**src/rtl/reduce_table_unit_if.sv**
```systemverilog
// Handshake bundle for reduce_table_unit: reduction flits in, completed flits out.
// The master side is the flit producer / result consumer; the slave side is the table.
interface reduce_table_unit_if #(
    parameter int lg_numprocs = 3,
    parameter int LgDepth     = 2
);
    logic [81+lg_numprocs:0] in_flit;
    logic [2:0]              in_fn;
    logic                    in_valid;
    logic                    in_ready;
    logic [81:0]             out_flit;
    logic                    out_valid;
    logic                    out_ready;
    logic [LgDepth:0]        occupancy;

    modport master (
        output in_flit, in_fn, in_valid, out_ready,
        input  in_ready, out_flit, out_valid, occupancy
    );

    modport slave (
        input  in_flit, in_fn, in_valid, out_ready,
        output in_ready, out_flit, out_valid, occupancy
    );
endinterface

```
**src/rtl/reduce_table_unit.sv**
```systemverilog
// Pipelined reduction table: merges child contributions per slot through a fixed-latency
// combiner and emits one completed flit per finished slot, in completion order.
module reduce_table_unit #(
    parameter logic [2:0] rank_z      = 3'd0,
    parameter logic [2:0] rank_y      = 3'd0,
    parameter logic [2:0] rank_x      = 3'd0,
    parameter int         lg_numprocs = 3,
    parameter int         LgDepth     = 2,
    parameter int         OpLatency   = 4
) (
    input logic                 clk,
    input logic                 rst,
    reduce_table_unit_if.slave  bus
);
    localparam int DEPTH   = 1 << LgDepth;
    localparam int CW      = LgDepth + 1;
    localparam int STAGES  = OpLatency - 1;
    localparam int TAG_LSB = 38;

    localparam logic [1:0] ST_FREE    = 2'd0;
    localparam logic [1:0] ST_ACTIVE  = 2'd1;
    localparam logic [1:0] ST_PENDING = 2'd2;
    localparam logic [1:0] ST_DONE    = 2'd3;

    logic                               run_q;
    logic                               is_red;
    logic [LgDepth-1:0]                 idx;
    logic [lg_numprocs-1:0]             children;
    logic [1:0]                         tgt_st;
    logic                               rdy, acc, fill_any, launch;
    logic [31:0]                        alu_a, alu_b, alu_y;
    logic [2:0]                         alu_fn;

    logic [DEPTH-1:0][1:0]              slot_st;
    logic [DEPTH-1:0][80:0]             slot_data;
    logic [DEPTH-1:0][2:0]              slot_fn;
    logic [DEPTH-1:0][lg_numprocs-1:0]  slot_rem;

    logic [STAGES:0]                    vld_pipe;
    logic [STAGES:0][LgDepth-1:0]       slot_pipe;
    logic [STAGES:0][31:0]              res_pipe;
    logic                               wb;
    logic [LgDepth-1:0]                 wb_slot;
    logic [31:0]                        wb_res;

    logic [DEPTH-1:0][LgDepth-1:0]      q;
    logic [LgDepth-1:0]                 wr_ptr, rd_ptr, head;
    logic [CW-1:0]                      cnt, occ;
    logic                               push_wb, push_leaf, pop, out_valid;
    logic [1:0]                         n_push;
    logic [80:0]                        hd;

    // Decode: local flits index by tag, remote flits by destination z.
    assign is_red   = bus.in_flit[81] && (bus.in_flit[35:34] == 2'b11);
    assign children = bus.in_flit[82 +: lg_numprocs];
    assign idx      = (bus.in_flit[80:72] == {rank_z, rank_y, rank_x}) ?
                      bus.in_flit[TAG_LSB +: LgDepth] : LgDepth'(bus.in_flit[80:78]);
    assign tgt_st   = slot_st[idx];

    // Ready looks only at registered slot state, never at same-cycle pops or writebacks.
    assign rdy          = run_q && (!is_red || tgt_st == ST_FREE || tgt_st == ST_ACTIVE);
    assign bus.in_ready = rdy;
    assign acc          = bus.in_valid && rdy && is_red;
    assign fill_any     = acc && (tgt_st == ST_FREE);
    assign launch       = acc && (tgt_st == ST_ACTIVE);

    always_ff @(posedge clk or negedge rst) begin
        if (!rst) run_q <= 1'b0;
        else      run_q <= 1'b1;
    end

    assign alu_a  = slot_data[idx][31:0];
    assign alu_b  = bus.in_flit[31:0];
    assign alu_fn = slot_fn[idx];

    always_comb begin
        alu_y = alu_a + alu_b;
        case (alu_fn)
            3'b001:  alu_y = ($signed(alu_a) > $signed(alu_b)) ? alu_a : alu_b;
            3'b010:  alu_y = ($signed(alu_a) < $signed(alu_b)) ? alu_a : alu_b;
            3'b011:  alu_y = alu_a & alu_b;
            3'b100:  alu_y = alu_a | alu_b;
            3'b101:  alu_y = alu_a ^ alu_b;
            default: alu_y = alu_a + alu_b;
        endcase
    end

    // Result is computed at launch and simply carried for OpLatency cycles.
    always_ff @(posedge clk or negedge rst) begin
        if (!rst) begin
            vld_pipe  <= '0;
            slot_pipe <= '0;
            res_pipe  <= '0;
        end else begin
            vld_pipe[0]  <= launch;
            slot_pipe[0] <= idx;
            res_pipe[0]  <= alu_y;
            for (int k = 1; k <= STAGES; k++) begin
                vld_pipe[k]  <= vld_pipe[k-1];
                slot_pipe[k] <= slot_pipe[k-1];
                res_pipe[k]  <= res_pipe[k-1];
            end
        end
    end

    assign wb      = vld_pipe[STAGES];
    assign wb_slot = slot_pipe[STAGES];
    assign wb_res  = res_pipe[STAGES];

    assign head      = q[rd_ptr];
    assign out_valid = (cnt != '0);
    assign pop       = out_valid && bus.out_ready;

    for (genvar i = 0; i < DEPTH; i++) begin : g_slot
        reduce_table_slot #(.lg_numprocs(lg_numprocs)) u_slot (
            .clk       (clk),
            .rst       (rst),
            .fill      (fill_any && idx == LgDepth'(i)),
            .launch    (launch && idx == LgDepth'(i)),
            .wb        (wb && wb_slot == LgDepth'(i)),
            .pop       (pop && head == LgDepth'(i)),
            .fill_data (bus.in_flit[80:0]),
            .fill_fn   (bus.in_fn),
            .fill_rem  (children),
            .wb_res    (wb_res),
            .st        (slot_st[i]),
            .data      (slot_data[i]),
            .fn        (slot_fn[i]),
            .rem       (slot_rem[i])
        );
    end

    assign push_wb   = wb && (slot_rem[wb_slot] == lg_numprocs'(1));
    assign push_leaf = fill_any && (children == '0);
    assign n_push    = {1'b0, push_wb} + {1'b0, push_leaf};

    // Writeback completion is queued ahead of a same-cycle leaf.
    always_ff @(posedge clk or negedge rst) begin
        if (!rst) begin
            q      <= '0;
            wr_ptr <= '0;
            rd_ptr <= '0;
            cnt    <= '0;
        end else begin
            if (push_wb)   q[wr_ptr] <= wb_slot;
            if (push_leaf) q[push_wb ? wr_ptr + LgDepth'(1) : wr_ptr] <= idx;
            wr_ptr <= wr_ptr + LgDepth'(n_push);
            if (pop) rd_ptr <= rd_ptr + LgDepth'(1);
            cnt <= cnt + CW'(n_push) - CW'(pop);
        end
    end

    always_comb begin
        occ = '0;
        for (int i = 0; i < DEPTH; i++)
            if (slot_st[i] != ST_FREE) occ = occ + CW'(1);
    end
    assign bus.occupancy = occ;

    assign hd = slot_data[head];
    always_comb begin
        bus.out_flit = '0;
        if (out_valid)
            bus.out_flit = {1'b1, hd[80:38], 2'b00,
                            (hd[37:32] == 6'b01_1101) ? 4'b1011 : hd[35:32], hd[31:0]};
    end
    assign bus.out_valid = out_valid;
endmodule

// One table slot: header/payload storage, stored function, remaining count and state.
module reduce_table_slot #(
    parameter int lg_numprocs = 3
) (
    input  logic                   clk,
    input  logic                   rst,
    input  logic                   fill,
    input  logic                   launch,
    input  logic                   wb,
    input  logic                   pop,
    input  logic [80:0]            fill_data,
    input  logic [2:0]             fill_fn,
    input  logic [lg_numprocs-1:0] fill_rem,
    input  logic [31:0]            wb_res,
    output logic [1:0]             st,
    output logic [80:0]            data,
    output logic [2:0]             fn,
    output logic [lg_numprocs-1:0] rem
);
    localparam logic [1:0] ST_FREE    = 2'd0;
    localparam logic [1:0] ST_ACTIVE  = 2'd1;
    localparam logic [1:0] ST_PENDING = 2'd2;
    localparam logic [1:0] ST_DONE    = 2'd3;

    always_ff @(posedge clk or negedge rst) begin
        if (!rst) begin
            st   <= ST_FREE;
            data <= '0;
            fn   <= '0;
            rem  <= '0;
        end else if (fill) begin
            data <= fill_data;
            fn   <= fill_fn;
            rem  <= fill_rem;
            st   <= (fill_rem == '0) ? ST_DONE : ST_ACTIVE;
        end else if (launch) begin
            st <= ST_PENDING;
        end else if (wb) begin
            data[31:0] <= wb_res;
            rem        <= rem - lg_numprocs'(1);
            st         <= (rem == lg_numprocs'(1)) ? ST_DONE : ST_ACTIVE;
        end else if (pop) begin
            st <= ST_FREE;
        end
    end
endmodule

```
**src/flat_wrapper.sv**
```systemverilog
// flat-port wrapper written by rule: the top's interface ports become plain ports
module reduce_table_unit_flat 
#(
    parameter logic [2:0] rank_z      = 3'd0,
    parameter logic [2:0] rank_y      = 3'd0,
    parameter logic [2:0] rank_x      = 3'd0,
    parameter int         lg_numprocs = 3,
    parameter int         LgDepth     = 2,
    parameter int         OpLatency   = 4
)
  (clk, rst, bus_in_flit, bus_in_fn, bus_in_valid, bus_out_ready, bus_in_ready, bus_out_flit, bus_out_valid, bus_occupancy);
  reduce_table_unit_if #(.lg_numprocs(lg_numprocs), .LgDepth(LgDepth)) bus_i ();
  input logic clk;
  input logic rst;
  input wire logic [$bits(bus_i.in_flit)-1:0] bus_in_flit;
  input wire logic [$bits(bus_i.in_fn)-1:0] bus_in_fn;
  input wire logic [$bits(bus_i.in_valid)-1:0] bus_in_valid;
  input wire logic [$bits(bus_i.out_ready)-1:0] bus_out_ready;
  output wire logic [$bits(bus_i.in_ready)-1:0] bus_in_ready;
  output wire logic [$bits(bus_i.out_flit)-1:0] bus_out_flit;
  output wire logic [$bits(bus_i.out_valid)-1:0] bus_out_valid;
  output wire logic [$bits(bus_i.occupancy)-1:0] bus_occupancy;
  assign bus_i.in_flit = bus_in_flit;
  assign bus_i.in_fn = bus_in_fn;
  assign bus_i.in_valid = bus_in_valid;
  assign bus_i.out_ready = bus_out_ready;
  assign bus_in_ready = bus_i.in_ready;
  assign bus_out_flit = bus_i.out_flit;
  assign bus_out_valid = bus_i.out_valid;
  assign bus_occupancy = bus_i.occupancy;
  reduce_table_unit #(.rank_z(rank_z), .rank_y(rank_y), .rank_x(rank_x), .lg_numprocs(lg_numprocs), .LgDepth(LgDepth), .OpLatency(OpLatency)) u_core (.clk(clk), .rst(rst), .bus(bus_i));
endmodule
```
**config.mk**
```make
export PLATFORM = ihp-sg13g2
export DESIGN_NAME = reduce_table_unit_flat
export DESIGN_NICKNAME = d
export VERILOG_FILES = /design/src/rtl/reduce_table_unit_if.sv /design/src/rtl/reduce_table_unit.sv /design/src/flat_wrapper.sv
export SDC_FILE = /design/constraint.sdc
export NUM_CORES = 1
export LEC_CHECK = 0
export BUFFER_PORTS_ARGS = -buffer_cell sg13g2_buf_2
export CAP_MARGIN = 15
export CORE_MARGIN = 35
export CORE_UTILIZATION = 41
export CTS_CLUSTER_SIZE = 4
export DETAILED_ROUTE_END_ITERATION = 10
export PLACE_DENSITY = 0.71
export SYNTH_ARGS = -nofsm -noshare
export SYNTH_HDL_FRONTEND = slang
export SYNTH_SLANG_ARGS = --single-unit
```
**constraint.sdc**
```tcl
create_clock -name clk -period 3.1 [get_ports clk]
set_input_delay 0.155 -clock clk [delete_from_list [all_inputs] [get_ports clk]]
set_output_delay 0.155 -clock clk [all_outputs]
set_load 0.01 [all_outputs]
```
Word-level counts from Yosys, hierarchy flattened
Cells that the tools add are included.
{"block": "op_classes", "add_sub_neg": 14, "n_reduce_logical": 53, "muxes": 76, "n_lt_le_gt_ge": 10, "n_bitwise": 3, "eq_ne": 26}
{"cell": "two-way mux 32 bit", "count": 15}
{"cell": "binary-select mux 81 bit (select 2 bit)", "count": 2}
{"cell": "case mux 32 bit (5 select lines)", "count": 1}
{"cell": "two-way mux 82 bit", "count": 1}
{"cell": "two-way mux 81 bit", "count": 1}
{"cell": "two-way mux 2 bit", "count": 27}
{"cell": "two-way mux 3 bit", "count": 17}
{"cell": "adder 32 bit", "count": 1}
{"cell": "AND 32 bit", "count": 1}
{"cell": "greater-than comparator 32 bit", "count": 1}
{"cell": "less-than comparator 32 bit", "count": 1}
{"cell": "bitwise OR 32 bit", "count": 1}
{"cell": "XOR 32 bit", "count": 1}
{"cell": "logical AND 1 bit", "count": 27}
{"cell": "equality test 3 x 1 -> 1 bit, second input constant", "count": 6}
{"cell": "less-than comparator 2 x 3 -> 1 bit, second input constant", "count": 6}
{"cell": "bitwise mux 8 bit", "count": 2}
{"cell": "two-way mux 8 bit", "count": 2}
{"cell": "nonzero test 2 bit", "count": 8}
{"cell": "nonzero test 4 bit", "count": 4}
{"cell": "equality test 2 bit, second input constant", "count": 7}
{"cell": "binary-select mux 3 bit (select 2 bit)", "count": 2}
{"cell": "subtractor 3 x 1 -> 3 bit, second input constant", "count": 4}
{"cell": "adder 3 x 1 -> 3 bit, second input constant", "count": 3}
{"cell": "22 further kinds", "count": 41}
{"block": "totals", "wordCells": 219, "regBits": 512, "out_inout_bits": 87}

Longest topological paths before layout
{"block": "depth", "ltp_word": 15, "depth_mapped": 30, "depth_no_buf": 20}

Cells and area by module
From an unflattened synthesis, not the netlist that was laid out.
{"block": "hier_totals", "cells_unflattened": 2552, "hier_area_um2": 52303.8}
{"module": "reduce_table_slot", "seq_area_each_um2": 4360.0, "cells_each": 247, "instances": 4, "area_each_um2": 7016.2}
{"module": "reduce_table_unit", "seq_area_each_um2": 7642.3, "cells_each": 1564, "instances": 1, "area_each_um2": 24238.8}

Least setup slack after synthesis
Ideal clock, no wire load.
{"block": "synth_timing", "path_type": "input to register", "startpoint": "input bus_in_flit[80]", "endpoint": "register u_core.res_pipe[31] (netlist bit)", "required_time_ps": 2973, "slack_ps": -249, "t_arrival_ps": 3222, "setup_time_ps": 127, "stages": 28, "path_cell_list": "buf_8 > or4_1 > buf_4 > nor4_2 > buf_8 > nor2_2 > buf_8 > mux4_1 > buf_4 > xnor2_1 > nor4_2 > nand4_1 > o21ai_1 > a21o_2 > buf_8 > nand4_1 > a22oi_1 > buf_2 > o21ai_1 > a221oi_1 > buf_2 > a21o_1 > a22oi_1 > a221oi_1 > buf_4 > mux2_1 > nand4_1 > o21ai_1"}
{"block": "synth_via", "elab_chain_len": 7}
{"element": "from (decl)", "line": "flat_wrapper.sv:15", "source": "input wire logic [$bits(bus_i.in_flit)-1:0] bus_in_flit;"}
{"element": "zero test 9 bit (*)", "line": "reduce_table_unit.sv:56", "source": "assign idx = (bus.in_flit[80:72] == {rank_z, rank_y, rank_x}) ?"}
{"element": "two-way mux 2 bit (*)", "line": "reduce_table_unit.sv:56"}
{"element": "binary-select mux 81 bit (select 2 bit)", "line": "reduce_table_unit.sv:72", "source": "assign alu_a = slot_data[idx][31:0];"}
{"element": "two-way mux 32 bit (implied by the code)", "line": "reduce_table_unit.sv:72"}
{"element": "less-than comparator 32 bit or greater-than comparator 32 bit (tied branches)", "line": "reduce_table_unit.sv:80, reduce_table_unit.sv:79"}
{"element": "two-way mux 32 bit, on equally long branches", "line": "reduce_table_unit.sv:80, reduce_table_unit.sv:79"}
{"element": "case mux 32 bit (5 select lines) (*)", "line": "reduce_table_unit.sv:78", "source": "case (alu_fn)"}
{"element": "via u_core.alu_y[31]", "line": "reduce_table_unit.sv:31", "source": "logic [31:0] alu_a, alu_b, alu_y;"}
{"element": "to (signal, indexed assignment)", "line": "reduce_table_unit.sv:101", "source": "res_pipe[k] <= res_pipe[k-1];"}
{"element": "to (decl)", "line": "reduce_table_unit.sv:41", "source": "logic [STAGES:0][31:0] res_pipe;"}
Mark *: on every way through the listed nets, which the timed path passes. The rest lies on a longest branch. The select of a mux whose other input is x is not followed.
A chain may end at the register's enable or synchronous reset.

Worst setup path after layout
{"block": "layout_timing", "startpoint": "input bus_in_flit[80]", "endpoint": "register u_core.res_pipe[30] (netlist bit)"}
The elaborated chain is that of the path after synthesis.

==> metrics.yaml <==
status:
  status: "finished, violations left"
  violations: "fanout limit, setup timing"
floorplan:
  die_h_microns: 423
  pin_count: 179
  row_count: 92
  core_sq_um: 123000
  n_tap_cell: 0
  die_area_sq_um: 179000
  die_w_microns: 423
  start_util_pct: 41.7
routing:
  ant_nets: 0
  vias: 24200
  post_drt_wl_per_cell_microns: 35.6
  drtIter0Drc: 1470
  route.detailed.drc: 0
  drtPass1Iterations: 5
  wirelength_microns: 129000
  routed_via_density: 6.71
power:
  irDropWorstVdd_uv: 13000
  leakage_nw: 4150
  power.density_nw_per_um2: 435
layout:
  drive_gt1_share_pct: 15.7
  multi_input_area_sq_um: 23000
  fin_nets: 3702
  fillerInstances: 6219
  syn_to_final_growth_pct: 29.4
  diodes: 0
  seq_area_sq_um: 25100
yosys:
  yosysTopAreaCell: "dfrbpq_1"
  synthTopCellsByArea: "dfrbpq_1 (49%), mux2_1 (9.5%), mux4_1 (8.0%)"
  synth_top_area_share_pct: 49.0
  yosysSeqAreaShare_pct: 49.0
  synth_area_sq_um: 51200
  post_synth.cell_area_avg_sq_um: 18.3
  ys_types: 41
  yosys.cell_count.top_type: "dfrbpq_1"
  ys_warn_count: 1
  synthFlopType: "dfrbpq_1"
  synth_cells: 2796
  ys_ff_latch: 512
  yosys-top-cells-count: "dfrbpq_1 (512), mux2_1 (268), nor2_1 (258)"
setup_path:
  reg2reg_slack_ns: -0.01
  crit_arrival_ns: 3.60
  cp-end-kind: "register"
  path_class: "in2reg"
  worstPathMaxFanout: 7
  startpoint_type: "primary input"
  required_ns: 3.37
global_routing:
  grt_pass1_vias: 24500
  grt_first_pass_wirelength_microns: 189000
  grt_util_all_layers_pct: 9.05
  overflow: 0
  antenna_found_initial: 0
  grt_max_degree: 17
placement:
  place.gp.congestion: 0.532
  port_buffers: 176
  dpl.hpwl_microns: 93800
  pre_cts_ws_ns: -0.949
timing:
  tns_ns: -3.64
  fanout_violations: 1
  rsz0062_at_grt: "true"
  worst_slew_pin_slew_ns: 0.476
  drv_slew: 0
  finClkSkew_ns: 0.0121
  fin_crit_ns: 3.33
  timing.final.ws_setup_ns: -0.231
  slew-limit-headroom_pct: 81.0
  setup_viol: 32
  fmaxAchievable_mhz: 300
  final.period_utilization_pct: 107
  hold_viol_final: 0
job:
  cap_violations: 0
cts:
  cts_tree: "built"
  cts_num_sinks: 512
  htree_num_levels: 5
  clock_path_buffers: 4
  numCtsBuffers: 177
  root_buffer: "buf_16"
  clk_latency_ns: 0.39
  clk_pin_slew_worst_paths_ns: 0.02
min_path:
  holdCritPathClass: "in2reg"
==> final timing paths <==
check                                            startpoint                   to  cells after the start
setup / recovery                            bus_in_flit[80]  u_core.res_pipe[30]                     27
hold / removal                               bus_in_flit[7]   u_core.res_pipe[7]                      3
setup reg to reg           u_core.g_slot[1].u_slot.data[14]  u_core.res_pipe[30]                     22
hold reg to reg                          u_core.res_pipe[3]  u_core.res_pipe[35]                      0
max in group asynchronous                               rst     u_core.wb_res[4]                      5
min in group asynchronous                               rst  u_core.res_pipe[34]                      2
==> sequential cells by signal, indices dropped and copies added, names as in the netlist <==
| signal | count |
|---|---|
| u_core.run_q | 1 |
| u_core.wb_res | 32 |
| u_core.slot_pipe | 6 |
| u_core.cnt | 3 |
| u_core.wr_ptr | 2 |
| u_core.g_slot.u_slot.rem | 12 |
| u_core.g_slot.u_slot.data | 324 |
| u_core.g_slot.u_slot.fn | 12 |
| u_core.rd_ptr | 2 |
| u_core.res_pipe | 96 |
| u_core.vld_pipe | 4 |
| u_core.g_slot.u_slot.st | 8 |
| u_core.wb_slot | 2 |
| u_core.q | 8 |
==> kinds of logic after synthesis <==
| family | count (synthesis) | synth area share [%] |
|---|---|---|
| buffers and inverters | 409 | 6.23 |
| xor gates and xnor gates | 53 | 1.50 |
| and+or+nand+nor | 886 | 14.7 |
| other | 2 | 0.0283 |
| AOI/OAI and AO/OA | 559 | 11.1 |
| DFF | 512 | 49.0 |
| muxes | 375 | 17.5 |
==> cells in the final DEF (no fill, tap or decap), drive strengths merged, types with 2 or more instances in the layout <==
cell type	instances
a21o	34
a21oi	211
a221oi	71
a22oi	40
and2	109
and3	10
and4	3
buf	1076
dfrbpq	512
dlygate4sd3	52
inv	92
mux2	268
mux4	107
nand2	162
nand2b	22
nand3	74
nand3b	11
nand4	23
nor2	259
nor2b	81
nor3	69
nor4	15
o21ai	203
or2	32
or3	10
or4	6
tielo	2
xnor2	46
xor2	7
==> routing by layer <==
metal   part of all wire, %  GRT usage, %  routed length [microns]
Metal2                   49          21.0                    62900
Metal3                   47          15.5                    60800
Metal4                  3.8         0.151                     4820
Metal5                0.089             0                      114
==> repair_timing <==
action	4_1_cts	5_1_grt
hold buffers	52	0
gates resized for setup	56	35
pin swaps	57	76
setup endpoints to repair	32	32
hold endpoints to repair	168	0
setup buffers	60	17
==> power breakdown <==
part | switching (W) | internal, W
sequential | 0.000652 | 0.0111
combinational | 0.00280 | 0.00308
clock | 0.00290 | 0.00827
==> critical path: stages <==
cell	delay [ns]
buf_8	0.06
or4_1	0.29
buf_8	0.12
buf_1	0.08
nor3_2	0.12
buf_8	0.12
buf_1	0.09
a221oi_1	0.08
a22oi_1	0.21
nor2_1	0.11
nor4_2	0.15
nand4_1	0.17
buf_2	0.12
o21ai_1	0.13
a21o_2	0.13
nand4_1	0.11
a22oi_1	0.20
o21ai_1	0.12
a221oi_1	0.20
a21o_1	0.12
a22oi_1	0.08
buf_1	0.09
buf_1	0.08
buf_1	0.10
a21oi_1	0.11
xnor2_1	0.12
a21o_1	0.13
==> through the flow <==
step | hold slack, ns | cell area, sq um | instances | power, W | util, %
6_report | 0.0537 | 66300 | 3608 | 0.0288 | 53.9
5_1_grt | 0.0276 | 66300 | 3608 | 0.0297 | 53.9
4_1_cts | 0.00264 | 65800 | 3598 | 0.0286 | 53.5
3_5_place_dp | 0.184 | 55900 | 3310 | 0.0172 | 45.5
3_3_place_gp | 0.184 | 55900 | 3309 | 0.0171 | 45.5
2_1_floorplan | 0.184 | 51300 | 2797 | 0.0154 | -
==> layout make-up <==
type | instances | share of cell area (%)
Clock buffer | 177 | 12.1
Inverter | 92 | 0.758
Multi-Input combinational cell | 1873 | 34.8
Sequential cell | 512 | 37.9
Tie cell | 3 | 0.0329
Timing Repair Buffer | 951 | 14.5
(Power assumes the default switching activity.)
